<file path="src/rtl/bcd_display_scan.sv">
// Three-digit BCD to multiplexed 7-segment scanner with registered outputs and a dead-time gap at each slot start.
// Optional leading-zero blanking is compiled in when BCD_SCAN_LZB_EN is defined.
module bcd_display_scan #(
  parameter int unsigned SCAN_DIV       = 50000,
  parameter bit          SEG_ACTIVE_LOW = 1'b1
) (
  input  logic        clk,
  input  logic        rst_n,
  input  logic        load,
  input  logic [11:0] bcd,
  output logic [6:0]  seg,
  output logic [2:0]  an,
  output logic        err
);

  // state         | meaning
  // SLOT_UNITS    | scanning units digit    (an bit 0)
  // SLOT_TENS     | scanning tens digit     (an bit 1)
  // SLOT_HUNDREDS | scanning hundreds digit (an bit 2)
  localparam logic [1:0] SLOT_UNITS    = 2'd0;
  localparam logic [1:0] SLOT_TENS     = 2'd1;
  localparam logic [1:0] SLOT_HUNDREDS = 2'd2;

  localparam int unsigned          CNT_W   = $clog2(SCAN_DIV);
  localparam logic [CNT_W-1:0]     CNT_MAX = CNT_W'(SCAN_DIV - 1);
  localparam logic [6:0]           SEG_OFF = SEG_ACTIVE_LOW ? 7'h7f : 7'h00;

  logic [11:0]      disp;
  logic [CNT_W-1:0] cnt;
  logic [1:0]       idx;

  logic [3:0] digit;
  logic [2:0] an_onehot;
  logic       blank;
  logic [6:0] seg_hi;
  logic [6:0] seg_nxt;
  logic [2:0] an_nxt;
  logic       err_nxt;

  function automatic logic [6:0] seg_decode(input logic [3:0] d);
    logic [6:0] s;
    case (d)
      4'd0:    s = 7'b0111111;
      4'd1:    s = 7'b0000110;
      4'd2:    s = 7'b1011011;
      4'd3:    s = 7'b1001111;
      4'd4:    s = 7'b1100110;
      4'd5:    s = 7'b1101101;
      4'd6:    s = 7'b1111101;
      4'd7:    s = 7'b0000111;
      4'd8:    s = 7'b1111111;
      4'd9:    s = 7'b1101111;
      default: s = 7'b1000000;
    endcase
    return s;
  endfunction

  always_comb begin
    digit     = disp[3:0];
    an_onehot = 3'b001;
    case (idx)
      SLOT_TENS: begin
        digit     = disp[7:4];
        an_onehot = 3'b010;
      end
      SLOT_HUNDREDS: begin
        digit     = disp[11:8];
        an_onehot = 3'b100;
      end
      default: begin
        digit     = disp[3:0];
        an_onehot = 3'b001;
      end
    endcase

    blank = 1'b0;
`ifdef BCD_SCAN_LZB_EN
    // Tens only blanks when hundreds is also zero, so "105" keeps its inner zero.
    if (idx == SLOT_HUNDREDS && disp[11:8] == 4'd0)
      blank = 1'b1;
    if (idx == SLOT_TENS && disp[11:8] == 4'd0 && disp[7:4] == 4'd0)
      blank = 1'b1;
`endif

    seg_hi  = blank ? 7'b0000000 : seg_decode(digit);
    seg_nxt = SEG_ACTIVE_LOW ? ~seg_hi : seg_hi;
    an_nxt  = (cnt == '0) ? 3'b000 : an_onehot;
    err_nxt = (disp[3:0] > 4'd9) || (disp[7:4] > 4'd9) || (disp[11:8] > 4'd9);
  end

  always_ff @(posedge clk) begin
    if (!rst_n) begin
      disp <= 12'h000;
      cnt  <= '0;
      idx  <= SLOT_UNITS;
      seg  <= SEG_OFF;
      an   <= 3'b000;
      err  <= 1'b0;
    end else begin
      if (load)
        disp <= bcd;

      if (cnt == CNT_MAX) begin
        cnt <= '0;
        idx <= (idx == SLOT_HUNDREDS) ? SLOT_UNITS : idx + 2'd1;
      end else begin
        cnt <= cnt + 1'b1;
      end

      seg <= seg_nxt;
      an  <= an_nxt;
      err <= err_nxt;
    end
  end

endmodule

</file>
<file path="config.mk">
export PLATFORM = ihp-sg13g2
export DESIGN_NAME = bcd_display_scan
export DESIGN_NICKNAME = d
export VERILOG_FILES = /design/src/rtl/bcd_display_scan.sv
export SDC_FILE = /design/constraint.sdc
export NUM_CORES = 1
export LEC_CHECK = 0
export BUFFER_PORTS_ARGS = -buffer_cell sg13g2_buf_4
export CORE_UTILIZATION = 62
export DETAILED_ROUTE_END_ITERATION = 8
export PLACE_DENSITY = 0.89
export SLEW_MARGIN = 20
export SYNTH_ARGS = -nofsm -noshare
export SYNTH_HDL_FRONTEND = slang
export SYNTH_SLANG_ARGS = --single-unit
</file>
<file path="constraint.sdc">
create_clock -name clk -period 1.9 [get_ports clk]
set_input_delay 0 -clock clk [delete_from_list [all_inputs] [get_ports clk]]
set_output_delay 0 -clock clk [all_outputs]
set_load 0.05 [all_outputs]
</file>
== After elaboration in Yosys (flattened, before gate mapping) ==
Memories as Yosys holds them, arrays and structs flattened.
Index checks and enable logic that the tools add are counted.

* Bits of input ports: 15
* Word-level logic and storage cells: 25
* Register bits: 41
* Memories: 1
* Bits in read-only memories: 112

* Bitwise logic cells: 2
* Eq/ne operators: 3
* Mux-type cells: 3
* $lt $le $gt $ge: 3
* Reduce and logical (&&, ||, !) cells: 5
* Add/subtract/negate cells: 2

{| class="wikitable"
|+ Memory list
! memory !! words !! width !! read ports !! clocked after memory_dff !! write ports !! RTL line !! RTL
|-
| (name not given) || 16 || 7 || 1 || 0 || 0 || 42 || <nowiki>case (d)</nowiki>
|}

{| class="wikitable"
|+ Operators by type and width
! cell !! count
|-
| $add A16 B1 Y16 const B || 1
|-
| $eq A16 B16 Y1 const B || 1
|-
| $logic_not A16 Y1 || 1
|-
| $gt A4 B4 Y1 const B || 3
|-
| $pmux W4 S2 || 1
|-
| $not A7 Y7 || 1
|-
| $pmux W3 S2 || 1
|-
| $reduce_or A2 Y1 || 2
|-
| $add A2 B1 Y2 const B || 1
|-
| $eq A2 B1 Y1 const B || 1
|-
| $eq A2 B2 Y1 const B || 1
|-
| $logic_or A1 B1 Y1 || 2
|-
| $mux W2 || 1
|-
| $not A1 Y1 || 1
|}

== Longest topological paths before layout ==
Gate-level depths: netlist of the first run.
An unclocked memory read counts as a cell.

* Word-level depth: 4
* Depth in mapped cells: 6

== Worst setup path after synthesis of the first run ==
Ideal clock, no wire load.

* Path type: register to register
* Start point: register idx[1]
* End point: register seg[4]
* Library setup time: 0.124 ns
* Stages on the path, launching flop included: 6
* Path slack: 0.844 ns
* Data arrival time: 0.932 ns
* Path through: dfrbpq_1 -> buf_8 -> mux2_1 -> mux2_1 -> and2_1 -> or4_1

* Word-level cells in the longest chain between the ends: 4

{| class="wikitable"
|+ RTL lines
! item !! RTL line !! RTL
|-
| from (decl) || 30 || <nowiki>logic [1:0] idx;</nowiki>
|-
| from (signal assigned) || 105 || <nowiki>idx <= (idx == SLOT_HUNDREDS) ? SLOT_UNITS : idx + 2'd1;</nowiki>
|-
| $eq A2 B2 Y1 / $eq A2 B1 Y1 (equally long branches) || 61 || <nowiki>case (idx)</nowiki>
|-
| $pmux W4 S2 (*) || 61 ||
|-
| $mem_v2 Z16 W7 (*) || -- ||
|-
| $not A7 Y7 (*) || 86 || <nowiki>seg_nxt = SEG_ACTIVE_LOW ? ~seg_hi : seg_hi;</nowiki>
|-
| to (signal assigned) || 110 || <nowiki>seg <= seg_nxt;</nowiki>
|-
| to (decl) || 11 || <nowiki>output logic [6:0] seg,</nowiki>
|}

Mark *: on every way between the ends. The rest lies on a longest branch, timed or not.
A chain may end at the register's enable or synchronous reset.

== Worst setup path after layout of the first run ==
* Start point: register idx[1]
* End point: register seg[3]

The elaborated chain is that of the path after synthesis.

==> results.md, run 1 <==
* Run status: completed
* Final critical-path share of the clock period at 0.7235
* Minimum hold slack at 0.03195 ns
* Width of the chip at 112.1 µm
* Share of the yosys chip area belonging to registers at 0.5445
* Area of the core at 5806 µm²
* Max rail drop VDD at 2.918 mV
* Die height at 112.1 µm
* PD cells at 373.5 nW/µm²
* Tightest Pin Transition at 0.3879 ns
* Sort of element at the end of the critical path: flip-flop
* Area contributors post-synth: sg13g2_dfrbpq_1 54%, sg13g2_mux2_1 5.4%, sg13g2_nor2_1 4.3%, sg13g2_a21oi_1 4.2%, sg13g2_nand2_1 3.9%
* Rel. slew slack at 0.8453
* Synth warnings at 1
* Number of fillers in the final layout at 226
* Maxcap violations at 0
* CTS Root Cell: sg13g2_buf_4
* I/O pin count at 26
* Vias after detailed routing at 1556
* Initial standard-cell utilization of the core at 0.6353
* Grt total ovfl at 0
* Diode count at 0
* Deepest clock path buffer count at 2
* Routed wire length at 5.863 mm
* Share of post-route cells with drive strength above 1 at 0.1400
* Type of the setup path with the least slack: reg2reg
* Placed wire-length estimate after detailed placement at 4.012 mm
* Global-route wire length before repair at 9.525 mm
* Number of sinks on the clock net at 41
* Metal4 layer wire length in the routed design at 91 µm
* Metal2 Wirelength at 3.445 mm
* First-pass detailed-route iteration total at 4
* Number of antenna-violating nets in the routed design at 0
* Post-DR vias/cell at 5.187
* Synth cell count leaders: 41 x sg13g2_dfrbpq_1, 22 x sg13g2_nor2_1, 20 x sg13g2_nand2_1
* Layout area overhead at 26.91%
* Worst Path Required at 2.00 ns
* Largest area contributor in the netlist: sg13g2_dfrbpq_1
* Top_reg_cell synth: sg13g2_dfrbpq_1
* Overall routing resource usage at 0.06984
* Wire length on Metal3 at 2.326 mm
* Unrepaired setup endpoints after global routing: false
* Post-cts gate resize count at 0
* Detail-routed net length per standard cell at 19.54 µm
* Maximum number of pins on one net before global-route repair at 9
* Net count reported at finish at 310
* Worst clock skew at 0.006330 ns
* Number of max-fanout violations in the final report at 0
* TritonCTS clock tree: built
* Share of the synthesized area in the top cell type at 0.5445
* Number of placement rows at 20
* Weighted congestion reported at the end of routability-driven placement at 0.4684
* Achievable clock frequency at 0.7274 GHz
* CP max FO at 8
* Total Power at 1.748 mW
* Cell area after synthesis at 3689 µm²
* Later-pin clock latency in the skew report at 0.22 ns
* FF+latch count, synth at 41
* Count of port buffers added during placement at 25
* Violation count after the first detailed-route iteration at 63
* H-tree Lvls at 3
* DRC violation count after routing at 0
* Arrival time at the worst endpoint at 1.48 ns
* Most used standard cell by instance count after synthesis: sg13g2_dfrbpq_1
* Number of global-route vias before repair at 1581
* Cell count after synthesis at 206
* Final Hold Fails at 0
* CTS Buf Count at 9
* Overall die area at 12570 µm²
* Avg Synthesized Cell Area at 17.91 µm²
* Min Clock Period, post-route at 1.375 ns
* Slew Viols, Final at 0
* Kind of start point of the critical path: flip-flop
* Leakage Power at 101.6 nW
* Number of distinct library cells after synthesis at 28
* Total setup buffers inserted after CTS at 0
* Non-filler cells, final at 300
* Number of endpoints failing setup at the final stage at 0
* Clk slew on worst S/H paths at 0.05 ns
* Well Taps at 0
* Setup_tns at 0 ns
* Antenna violations before repair at 0
* Class of the worst hold path: in2reg
* Placed cell count at 271
==> worst max-delay path: stages (launching register included) <==
cell	delay, ns
sg13g2_dfrbpq_1	0.21
sg13g2_buf_1	0.23
sg13g2_mux2_1	0.21
sg13g2_mux2_1	0.16
sg13g2_buf_1	0.13
sg13g2_nor2_2	0.10
sg13g2_nor2b_1	0.14
sg13g2_o21ai_1	0.08
==> what timing repair did <==
| action | CTS | global route |
|---|---|---|
| endpoints found under the hold margin | 17 | 0 |
| endpoints found under the setup margin | 0 | 0 |
| hold buffers | 13 | 0 |
==> kinds of logic (layout without fill, tap and decap cells) <==
| group | after synthesis | count (layout) | synth area share |
|---|---|---|---|
| AOI/OAI and AO/OA | 27 | 27 | 0.06640 |
| DFF | 41 | 41 | 0.5445 |
| muxes | 12 | 12 | 0.05952 |
| buffers and inverters | 12 | 66 | 0.03345 |
| and+or+nand+nor | 97 | 97 | 0.2312 |
| xor gates and xnor gates | 16 | 16 | 0.06296 |
| other | 1 | 41 | 0.001968 |
==> state kept, by name (all words and copies together), names as in the netlist <==
register and count:
cnt 16, disp 12, idx 2, err 1, seg 7, an 3
==> layout by cell type (no fill, tap or decap), types with 7 or more instances in the layout <==
master                count
sg13g2_xnor2_1            7
sg13g2_xor2_1             9
sg13g2_tiehi             41
sg13g2_buf_1              9
sg13g2_dlygate4sd3_1     13
sg13g2_mux2_1            11
sg13g2_buf_4             34
sg13g2_nand2b_1          14
sg13g2_nor2_1            22
sg13g2_a21oi_1           17
sg13g2_dfrbpq_1          41
sg13g2_nor2b_1           10
sg13g2_inv_1             10
sg13g2_nand2_1           20
sg13g2_o21ai_1           10
==> where the power goes <==
part,internal (mW),switching (mW),total (mW)
sequential,1.20,0.0154,1.21
clock,0.185,0.194,0.379
combinational,0.0745,0.0836,0.158
total,1.46,0.293,1.75
==> routing by layer <==
| metal | part of all wire | GRT usage |
|---|---|---|
| Metal5 | 0 | 0 |
| Metal3 | 0.40 | 0.09603 |
| Metal2 | 0.59 | 0.1954 |
| Metal4 | 0.016 | 0.0007707 |
==> cell type report <==
type / instances / area, µm² / area share
inverter: 3 / 16.33 / 0.003488
clock buffer: 9 / 130.6 / 0.02791
timing repair buffer: 47 / 640.5 / 0.1368
sequential: 41 / 2009 / 0.4291
tie: 41 / 297.6 / 0.06357
clock inverter: 7 / 38.10 / 0.008140
multi-input combinational: 152 / 1549 / 0.3310
==> worst paths after layout <==
path	startpoint	end	slack (ns)	depth (start not counted)
max	idx[1]	seg[3]	0.53	7
min reg2reg	disp[4]	disp[4]	0.32	2
max reg2reg	idx[1]	seg[3]	0.53	7
min	load	disp[6]	0.03	3
==> through the flow <==
| step | setup slack, ns | util | cell area, µm² |
|---|---|---|---|
| 2_1_floorplan | 0.8444 | - | 3979 |
| 3_3_place_gp | 0.6019 | 0.7406 | 4300 |
| 3_5_place_dp | 0.5347 | 0.7406 | 4300 |
| 4_1_cts | 0.5371 | 0.8063 | 4681 |
| 5_1_grt | 0.4014 | 0.8063 | 4681 |
| 6_report | 0.5253 | 0.8063 | 4681 |
Power figures use the tool's default switching activity.
==> run 2, diff against run 1 <==
--- a/config.mk
+++ b/config.mk
@@ -5,10 +5,11 @@
 export SDC_FILE = /design/constraint.sdc
 export NUM_CORES = 1
 export LEC_CHECK = 0
+export ABC_AREA = 1
 export BUFFER_PORTS_ARGS = -buffer_cell sg13g2_buf_4
-export CORE_UTILIZATION = 62
+export CORE_UTILIZATION = 51
 export DETAILED_ROUTE_END_ITERATION = 8
-export PLACE_DENSITY = 0.89
+export PLACE_DENSITY = 0.79
 export SLEW_MARGIN = 20
 export SYNTH_ARGS = -nofsm -noshare
 export SYNTH_HDL_FRONTEND = slang
==> constraint.sdc (replaced) <==
create_clock -name clk -period 1.18 [get_ports clk]
set_input_delay 0 -clock clk [delete_from_list [all_inputs] [get_ports clk]]
set_output_delay 0 -clock clk [all_outputs]
set_load 0.05 [all_outputs]
==> run 2 against run 1 <==
- the run now ends with negative setup slack unresolved
- sequential power up 61%
- power up 62%
- non-clock buffer count up 28
- synthesized cell count up 2.4%
- fmax up 6.1%
- wire length down 1.9%
- combinational power up 77%
- area after synthesis down 8.0%
- utilization down 5.9 points
- die area up 8.1%
- critical endpoint is now cnt[15]
- largest power group unchanged
==> results.md, run 2 <==
* Buffering stage count on the worst path with inverters included at 1 (-1)
* Layout area overhead at 41.80%
* Count of cell instances traversed by the critical path at 9 (+2)
* PD cells at 588.7 nW/µm² (+58%)
* Registers with the most flip-flops: cnt: 16 flops, disp: 12 flops, seg: 7 flops
* Well Taps at 0 (unchanged)
* Antenna violations before repair at 0 (unchanged)
* Run status: finished with violations
* Endpoint of the most critical setup path: cnt[15]
* Weighted congestion reported at the end of routability-driven placement at 0.4918 (+5.0%)
* Rel. slew slack at 0.9011 (+0.05582)
* Initial standard-cell utilization of the core at 0.5272 (-0.1081)
* Overall routing resource usage at 0.06143 (-0.008403)
* Area of the core at 6439 µm² (+11%)
* Post-DR vias/cell at 4.914 (-5.3%)
* Deepest clock path buffer count at 2 (unchanged)
* FF+latch count, synth at 41 (unchanged)
* Flip-flop count of the largest register after layout at 16 (unchanged)
* Net count reported at finish at 347 (+12%)
* Number of global-route vias before repair at 1716 (+8.5%)
* Maximum number of pins on one net before global-route repair at 9 (unchanged)
* Number of endpoints failing setup at the final stage at 4 (+4)
* Share of post-route cells with drive strength above 1 at 0.2136 (+0.07365)
* Launch point of the worst path: cnt[2]
* Critical Path Max Stage Delay at 0.19 ns (-0.04 ns)
* Later-pin clock latency in the skew report at 0.22 ns (about the same)
* Final instance area at 4814 µm² (+2.8%)
* Cell occurring most often along the worst timing path: sg13g2_nor3_2
* Critical path, cell by cell: inv_1, nor3_2, nand4_1, nor3_2, nand3_1, nor3_2, nand2_2, nand2b_2, nor2b_2
* Unrepaired setup endpoints after global routing: true
* Class of the worst hold path: in2reg
* Category of cells accounting for the largest share of critical-path delay: simple AND/OR/NAND/NOR gates
* CTS Buf Count at 9 (unchanged)
* Placed cell count at 290 (+7.0%)
* Cell area after synthesis at 3395 µm² (-8.0%)
* Non-filler cells, final at 337 (+12%)
* Slowest stage cell, crit path: sg13g2_dfrbpq_1
* Placed wire-length estimate after detailed placement at 4.110 mm (+2.4%)
* Crit Reg-Reg Startpoint: cnt[2]
* Most used standard cell by instance count after synthesis: sg13g2_dfrbpq_1
* Width of the chip at 116.6 µm (+4.0%)
* Worst Path Required at 1.28 ns (-0.72 ns)
* Final Hold Fails at 0 (unchanged)
* Grt total ovfl at 0 (unchanged)
* Overall die area at 13590 µm² (+8.1%)
* DRC violation count after routing at 0 (unchanged)
* Detail-routed net length per standard cell at 17.07 µm (-13%)
* Achievable clock frequency at 0.7719 GHz (+6.1%)
* Largest area contributor in the netlist: sg13g2_dfrbpq_1
* Register with the highest flop count: cnt
* Violation count after the first detailed-route iteration at 36 (-43%)
* Tightest Pin Transition at 0.2479 ns (-0.1400 ns)
* Minimum hold slack at 0.06132 ns (+0.02938 ns)
* Slew Viols, Final at 0 (unchanged)
* Leakage Power at 134.4 nW (+32%)
* CTS Root Cell: sg13g2_buf_4
* Max rail drop VDD at 9.439 mV (+220%)
* TritonCTS clock tree: built
* Top_reg_cell synth: sg13g2_dfrbpq_1
* Number of placement rows at 21 (+5.0%)
* Type of the setup path with the least slack: reg2reg
* Maxcap violations at 0 (unchanged)
* Worst clock skew at 0.003392 ns (-0.002938 ns)
* Cell count after synthesis at 211 (+2.4%)
* First-pass detailed-route iteration total at 4 (unchanged)
* Avg Synthesized Cell Area at 16.09 µm² (-10%)
* End of the worst register-to-register path: cnt[15]
* Share of the yosys chip area belonging to registers at 0.5917 (+0.04715)
* Number of sinks on the clock net at 41 (unchanged)
* Post-detailed-placement cell area at 4159 µm² (-3.3%)
* Count of port buffers added during placement at 25 (unchanged)
* Vias after detailed routing at 1656 (+6.4%)
* Global-route wire length before repair at 9.453 mm (-0.76%)
* Number of max-fanout violations in the final report at 0 (unchanged)
* Violated checks: negative setup slack
* Most frequent cells in the layout: 41 x sg13g2_tiehi, 40 x sg13g2_inv_1, 37 x sg13g2_dfrbpq_1, 34 x sg13g2_buf_4, 28 x sg13g2_buf_1
* Worst setup slack after layout at -0.1154 ns (-0.6407 ns)
* Commonest non-fill, non-tap cell in the layout: sg13g2_tiehi
* Min Clock Period, post-route at 1.295 ns (-0.07925 ns)
* CP max FO at 4 (-4)
* Clk slew on worst S/H paths at 0.04 ns (about the same)
* I/O pin count at 26 (unchanged)
* Worst slack at placement at -0.09476 ns (-0.6295 ns)
* Die height at 116.6 µm (+4.0%)
* Synth cell count leaders: 41 x sg13g2_dfrbpq_1, 37 x sg13g2_inv_1, 33 x sg13g2_nor2_1
* Length in cells of the worst reg-to-reg path at 9 (+2)
* Number of antenna-violating nets in the routed design at 0 (unchanged)
* H-tree Lvls at 3 (unchanged)
* Setup_tns at -0.3169 ns (-0.3169 ns)
* Diode count at 0 (unchanged)
* Kind of start point of the critical path: flip-flop
* Arrival time at the worst endpoint at 1.40 ns (-0.08 ns)
* Area contributors post-synth: sg13g2_dfrbpq_1 59%, sg13g2_nor2_1 7.1%, sg13g2_inv_1 5.9%, sg13g2_o21ai_1 5.6%, sg13g2_a21oi_1 4.3%
* Final critical-path share of the clock period at 1.098 (+0.3743)
* Synth warnings at 1 (unchanged)
* Flop2flop setup slack at -0.12 ns (-0.64 ns)
* Routed wire length at 5.752 mm (-1.9%)
* Share of the synthesized area in the top cell type at 0.5917 (+0.04715)
* Number of distinct library cells after synthesis at 22 (-21%)
* Sort of element at the end of the critical path: flip-flop
[run 2: worst min-delay path by stage]
stage | start | end | slack, ns | depth (start not counted)
2_1_floorplan | bcd[11] | disp[11] | 0.1 | 2
3_3_place_gp | bcd[5] | disp[5] | 0.17 | 3
3_5_place_dp | bcd[6] | disp[6] | 0.17 | 3
4_1_cts | load | disp[0] | 0.06 | 3
5_1_grt | load | disp[1] | 0.07 | 3
6_report | load | disp[10] | 0.06 | 3
[run 2: layout make-up]
| type | count | area (µm²) |
|---|---|---|
| Tie cell | 41 | 297.6 |
| Inverter | 37 | 208.7 |
| Clock inverter | 7 | 38.10 |
| Clock buffer | 9 | 130.6 |
| Fill cell | 284 | 1626 |
| Timing Repair Buffer | 75 | 910.8 |
| Multi-Input combinational cell | 127 | 1212 |
| Sequential cell | 41 | 2016 |
[run 2: stage by stage]
| stage | util | total power, mW |
|---|---|---|
| 6_report | 0.7475 | 2.834 |
| 2_1_floorplan | - | 2.107 |
| 4_1_cts | 0.7256 | 2.840 |
| 5_1_grt | 0.7475 | 2.940 |
| 3_3_place_gp | 0.6458 | 2.193 |
| 3_5_place_dp | 0.6458 | 2.198 |
[run 2: worst register-to-register path, delay by kind of cell, from the launching register on]
kind | cells | stage delay [ns]
buffers and inverters | 1 | 0.05
DFF | 1 | 0.19
and+or+nand+nor | 8 | 0.95
[run 2: report_power, final]
part / switching [mW] / internal, mW
clock: 0.304 / 0.297
sequential: 0.0175 / 1.94
combinational: 0.156 / 0.123
total: 0.478 / 2.36
[run 2: kinds of logic (layout without fill, tap and decap cells)]
| logic type | count (synthesis) | in the layout | synth area share |
|---|---|---|---|
| AOI/OAI and AO/OA | 44 | 44 | 0.1272 |
| and+or+nand+nor | 83 | 83 | 0.2090 |
| other | 1 | 41 | 0.002138 |
| buffers and inverters | 42 | 128 | 0.07002 |
| DFF | 41 | 41 | 0.5917 |
[run 2: routing by layer]
metal	GRT usage	up-vias	wire length, µm
Metal1	-	925	-
Metal2	0.1715	699	3373
Metal3	0.08601	32	2267
Metal4	0	0	111
Metal5	0	-	0
[run 2: repair_timing]
item                                    in CTS  in global routing
setup buffers                               10                 11
pin swaps                                    5                  6
hold buffers                                16                  0
resized for setup                            7                 22
hold endpoints to repair                    12                  0
endpoints found under the setup margin      10                 24
==> run 3, diff against run 2 <==
--- a/config.mk
+++ b/config.mk
@@ -10,6 +10,8 @@
 export CORE_UTILIZATION = 51
 export DETAILED_ROUTE_END_ITERATION = 8
 export PLACE_DENSITY = 0.79
+export RECOVER_POWER = 25
+export SKIP_LAST_GASP = 1
 export SLEW_MARGIN = 20
 export SYNTH_ARGS = -nofsm -noshare
 export SYNTH_HDL_FRONTEND = slang
==> run 3 against run 2 <==
- the run still ends with negative setup slack unresolved
- global-route usage is essentially flat
- hold slack lost 0.0011 ns
- flip-flop and latch count is the same
- first-iteration DRC count grew 67%
- register-to-register slack is essentially flat
- critical endpoint unchanged
- largest cell class unchanged
- largest power group unchanged
==> results.md, run 3 (synthesis results as in run 2) <==
* Post-DR vias/cell at 4.794 (-2.4%)
* Unrepaired setup endpoints after global routing: true
* End of the worst register-to-register path: cnt[15]
* Leakage Power at 134.5 nW (about the same)
* Global-route wire length before repair at 9.432 mm (-0.22%)
* Commonest non-fill, non-tap cell in the layout: sg13g2_tiehi
* Post-detailed-placement cell area at 4159 µm² (unchanged)
* Vias after detailed routing at 1606 (-3.0%)
* Worst Hold Endpoint: disp[1]
* Final instance area at 4768 µm² (-0.94%)
* Maxcap violations at 0 (unchanged)
* Max rail drop VDD at 6.683 mV (-29%)
* Worst hold path stage count at 3 (unchanged)
* Routed wire length at 5.769 mm (+0.30%)
* Antenna violations before repair at 0 (unchanged)
* Wire length on Metal3 at 2.258 mm (-0.40%)
* Critical path, cell by cell: inv_1, nor3_2, nand4_1, nor3_2, nand3_1, nor3_2, nand2_2, nand2b_2, nor2b_2
* Overall routing resource usage at 0.06151 (+0.00007483)
* Internal power at 2.342 mW (-0.58%)
* CP max FO at 4 (unchanged)
* Worst Path Required at 1.28 ns (about the same)
* Length in cells of the worst reg-to-reg path at 9 (unchanged)
* Tightest Pin Transition at 0.2479 ns (unchanged)
* Share of post-route cells with drive strength above 1 at 0.2030 (-0.01066)
* Type of the setup path with the least slack: reg2reg
* Number of max-fanout violations in the final report at 0 (unchanged)
* Maximum number of pins on one net before global-route repair at 9 (unchanged)
* Setup_tns at -0.2932 ns (+0.02366 ns)
* Flop2flop setup slack at -0.12 ns (about the same)
* Registers with the most flip-flops: cnt: 16 flops, disp: 12 flops, seg: 7 flops
* Violation count after the first detailed-route iteration at 60 (+67%)
* Clk slew on worst S/H paths at 0.04 ns (about the same)
* Switch Pwr at 480.2 µW (+0.46%)
* Slew Viols, Final at 0 (unchanged)
* Number of placement rows at 21 (unchanged)
* Layout area overhead at 40.46%
* Achievable clock frequency at 0.7719 GHz (about the same)
* First-pass detailed-route iteration total at 4 (unchanged)
* H-tree Lvls at 3 (unchanged)
* Later-pin clock latency in the skew report at 0.22 ns (about the same)
* Min Clock Period, post-route at 1.296 ns (+0.0001310 ns)
* Number of endpoints failing setup at the final stage at 4 (unchanged)
* Clock power frac at 0.215 (+0.003)
* Flip-flop count of the largest register after layout at 16 (unchanged)
* Sort of element at the end of the critical path: flip-flop
* I/O pin count at 26 (unchanged)
* Final Hold Fails at 0 (unchanged)
* Cell occurring most often along the worst timing path: sg13g2_nor3_2
* Deepest clock path buffer count at 2 (unchanged)
* Width of the chip at 116.6 µm (unchanged)
* Switching fraction of total power at 0.1702 (+0.001461)
* Number of fillers in the final layout at 295 (+3.9%)
* CTS Buf Count at 9 (unchanged)
* Worst clock skew at 0.003379 ns (-0.00001282 ns)
* Net count reported at finish at 345 (-0.58%)
* Well Taps at 0 (unchanged)
* Slowest stage cell, crit path: sg13g2_dfrbpq_1
* Rel. slew slack at 0.9011 (unchanged)
* TritonCTS clock tree: built
* Buffering stage count on the worst path with inverters included at 1 (unchanged)
* Detail-routed net length per standard cell at 17.22 µm (+0.89%)
* Class of the worst hold path: in2reg
* Share of power burned in combinational logic at 0.094 (-0.005)
* Number of sinks on the clock net at 41 (unchanged)
* Diode count at 0 (unchanged)
* CTS Root Cell: sg13g2_buf_4
* Run status: finished with violations
* PD cells at 591.9 nW/µm² (+0.54%)
* Crit Reg-Reg Startpoint: cnt[2]
* Overall die area at 13590 µm² (unchanged)
* Critical Path Max Stage Delay at 0.19 ns (about the same)
* Metal2 Wirelength at 3.431 mm (+1.7%)
* Grt total ovfl at 0 (unchanged)
* Violated checks: negative setup slack
* Category of cells accounting for the largest share of critical-path delay: simple AND/OR/NAND/NOR gates
* Initial standard-cell utilization of the core at 0.5272 (unchanged)
* Weighted congestion reported at the end of routability-driven placement at 0.4918 (unchanged)
* Metal4 layer wire length in the routed design at 80 µm (-28%)
* Die height at 116.6 µm (unchanged)
* Placed wire-length estimate after detailed placement at 4.110 mm (unchanged)
* Most frequent cells in the layout: 41 x sg13g2_tiehi, 38 x sg13g2_inv_1, 37 x sg13g2_dfrbpq_1, 31 x sg13g2_buf_1, 26 x sg13g2_buf_4
* Count of cell instances traversed by the critical path at 9 (unchanged)
* Kind of start point of the critical path: flip-flop
* Worst setup slack after layout at -0.1156 ns (-0.0001310 ns)
* Origin of the worst min-delay path: load
* Register with the highest flop count: cnt
* Area of the core at 6439 µm² (unchanged)
* Count of port buffers added during placement at 25 (unchanged)
* Number of global-route vias before repair at 1712 (-0.23%)
* Final critical-path share of the clock period at 1.098 (about the same)
* Number of antenna-violating nets in the routed design at 0 (unchanged)
* DRC violation count after routing at 0 (unchanged)
* Portion of total power attributed to sequential cells at 0.691 (+0.002)
* Arrival time at the worst endpoint at 1.40 ns (about the same)
[run 3: cell types whose count changed in the layout (fill, tap and decap cells not counted), sizes merged]
cell | before | now
buf | 68 | 64
dlygate4sd2 | 0 | 2
[run 3: routing by layer]
layer	GRT usage	share of wire	up-vias
Metal1	-	-	921
Metal2	0.1712	0.59	667
Metal3	0.08653	0.39	18
Metal4	0	0.014	0
Metal5	0	0	-
[run 3: final cells by class]
class	instances	area, µm²	area share
Clock buffer	9	130.6	0.02740
Timing Repair Buffer	73	854.6	0.1792
Tie cell	41	297.6	0.06240
Clock inverter	7	38.10	0.007991
Multi-Input combinational cell	127	1219	0.2557
Inverter	37	212.3	0.04452
Sequential cell	41	2016	0.4228
[run 3: stage by stage]
| step | utilization | cells | setup WS [ns] | total power, mW | hold slack (ns) |
|---|---|---|---|---|---|
| floorplan | - | 251 | -0.09121 | 2.107 | 0.09910 |
| global placement | 0.6458 | 290 | 0.01580 | 2.193 | 0.1683 |
| detailed placement | 0.6458 | 290 | -0.09476 | 2.198 | 0.1714 |
| CTS | 0.7250 | 331 | -0.07415 | 2.840 | 0.05646 |
| global route | 0.7405 | 335 | -0.2563 | 2.926 | 0.06726 |
| finish | 0.7405 | 335 | -0.1156 | 2.822 | 0.06023 |
[run 3: worst max-delay path by stage]
stage | from | to | slack, ns
floorplan | cnt[0] | cnt[15] | -0.09
global placement | cnt[0] | cnt[15] | 0.02
detailed placement | cnt[1] | cnt[15] | -0.09
CTS | cnt[0] | cnt[15] | -0.07
global route | cnt[3] | cnt[15] | -0.26
finish | cnt[2] | cnt[15] | -0.12
[run 3: power by group through the flow]
stage               sequential [mW]  clock [mW]  combinational (mW)
floorplan                      2.02           0              0.0904
global placement               1.97           0               0.221
detailed placement             1.97           0               0.224
CTS                            1.95       0.624               0.264
global route                   1.95       0.680               0.292
finish                         1.95       0.605               0.265
[run 3: worst min-delay path, cell delays in order]
cell and delay, ns:
sg13g2_buf_4 0.07, sg13g2_inv_1 0.10, sg13g2_a21oi_1 0.08
[run 3: what timing repair did]
action / in CTS / in global routing
endpoints found under the hold margin: 12 / 0
hold buffers: 16 / 0
pin swaps: 5 / 9
setup buffers: 10 / 10
endpoints found under the setup margin: 10 / 24
gates resized for setup: 6 / 27
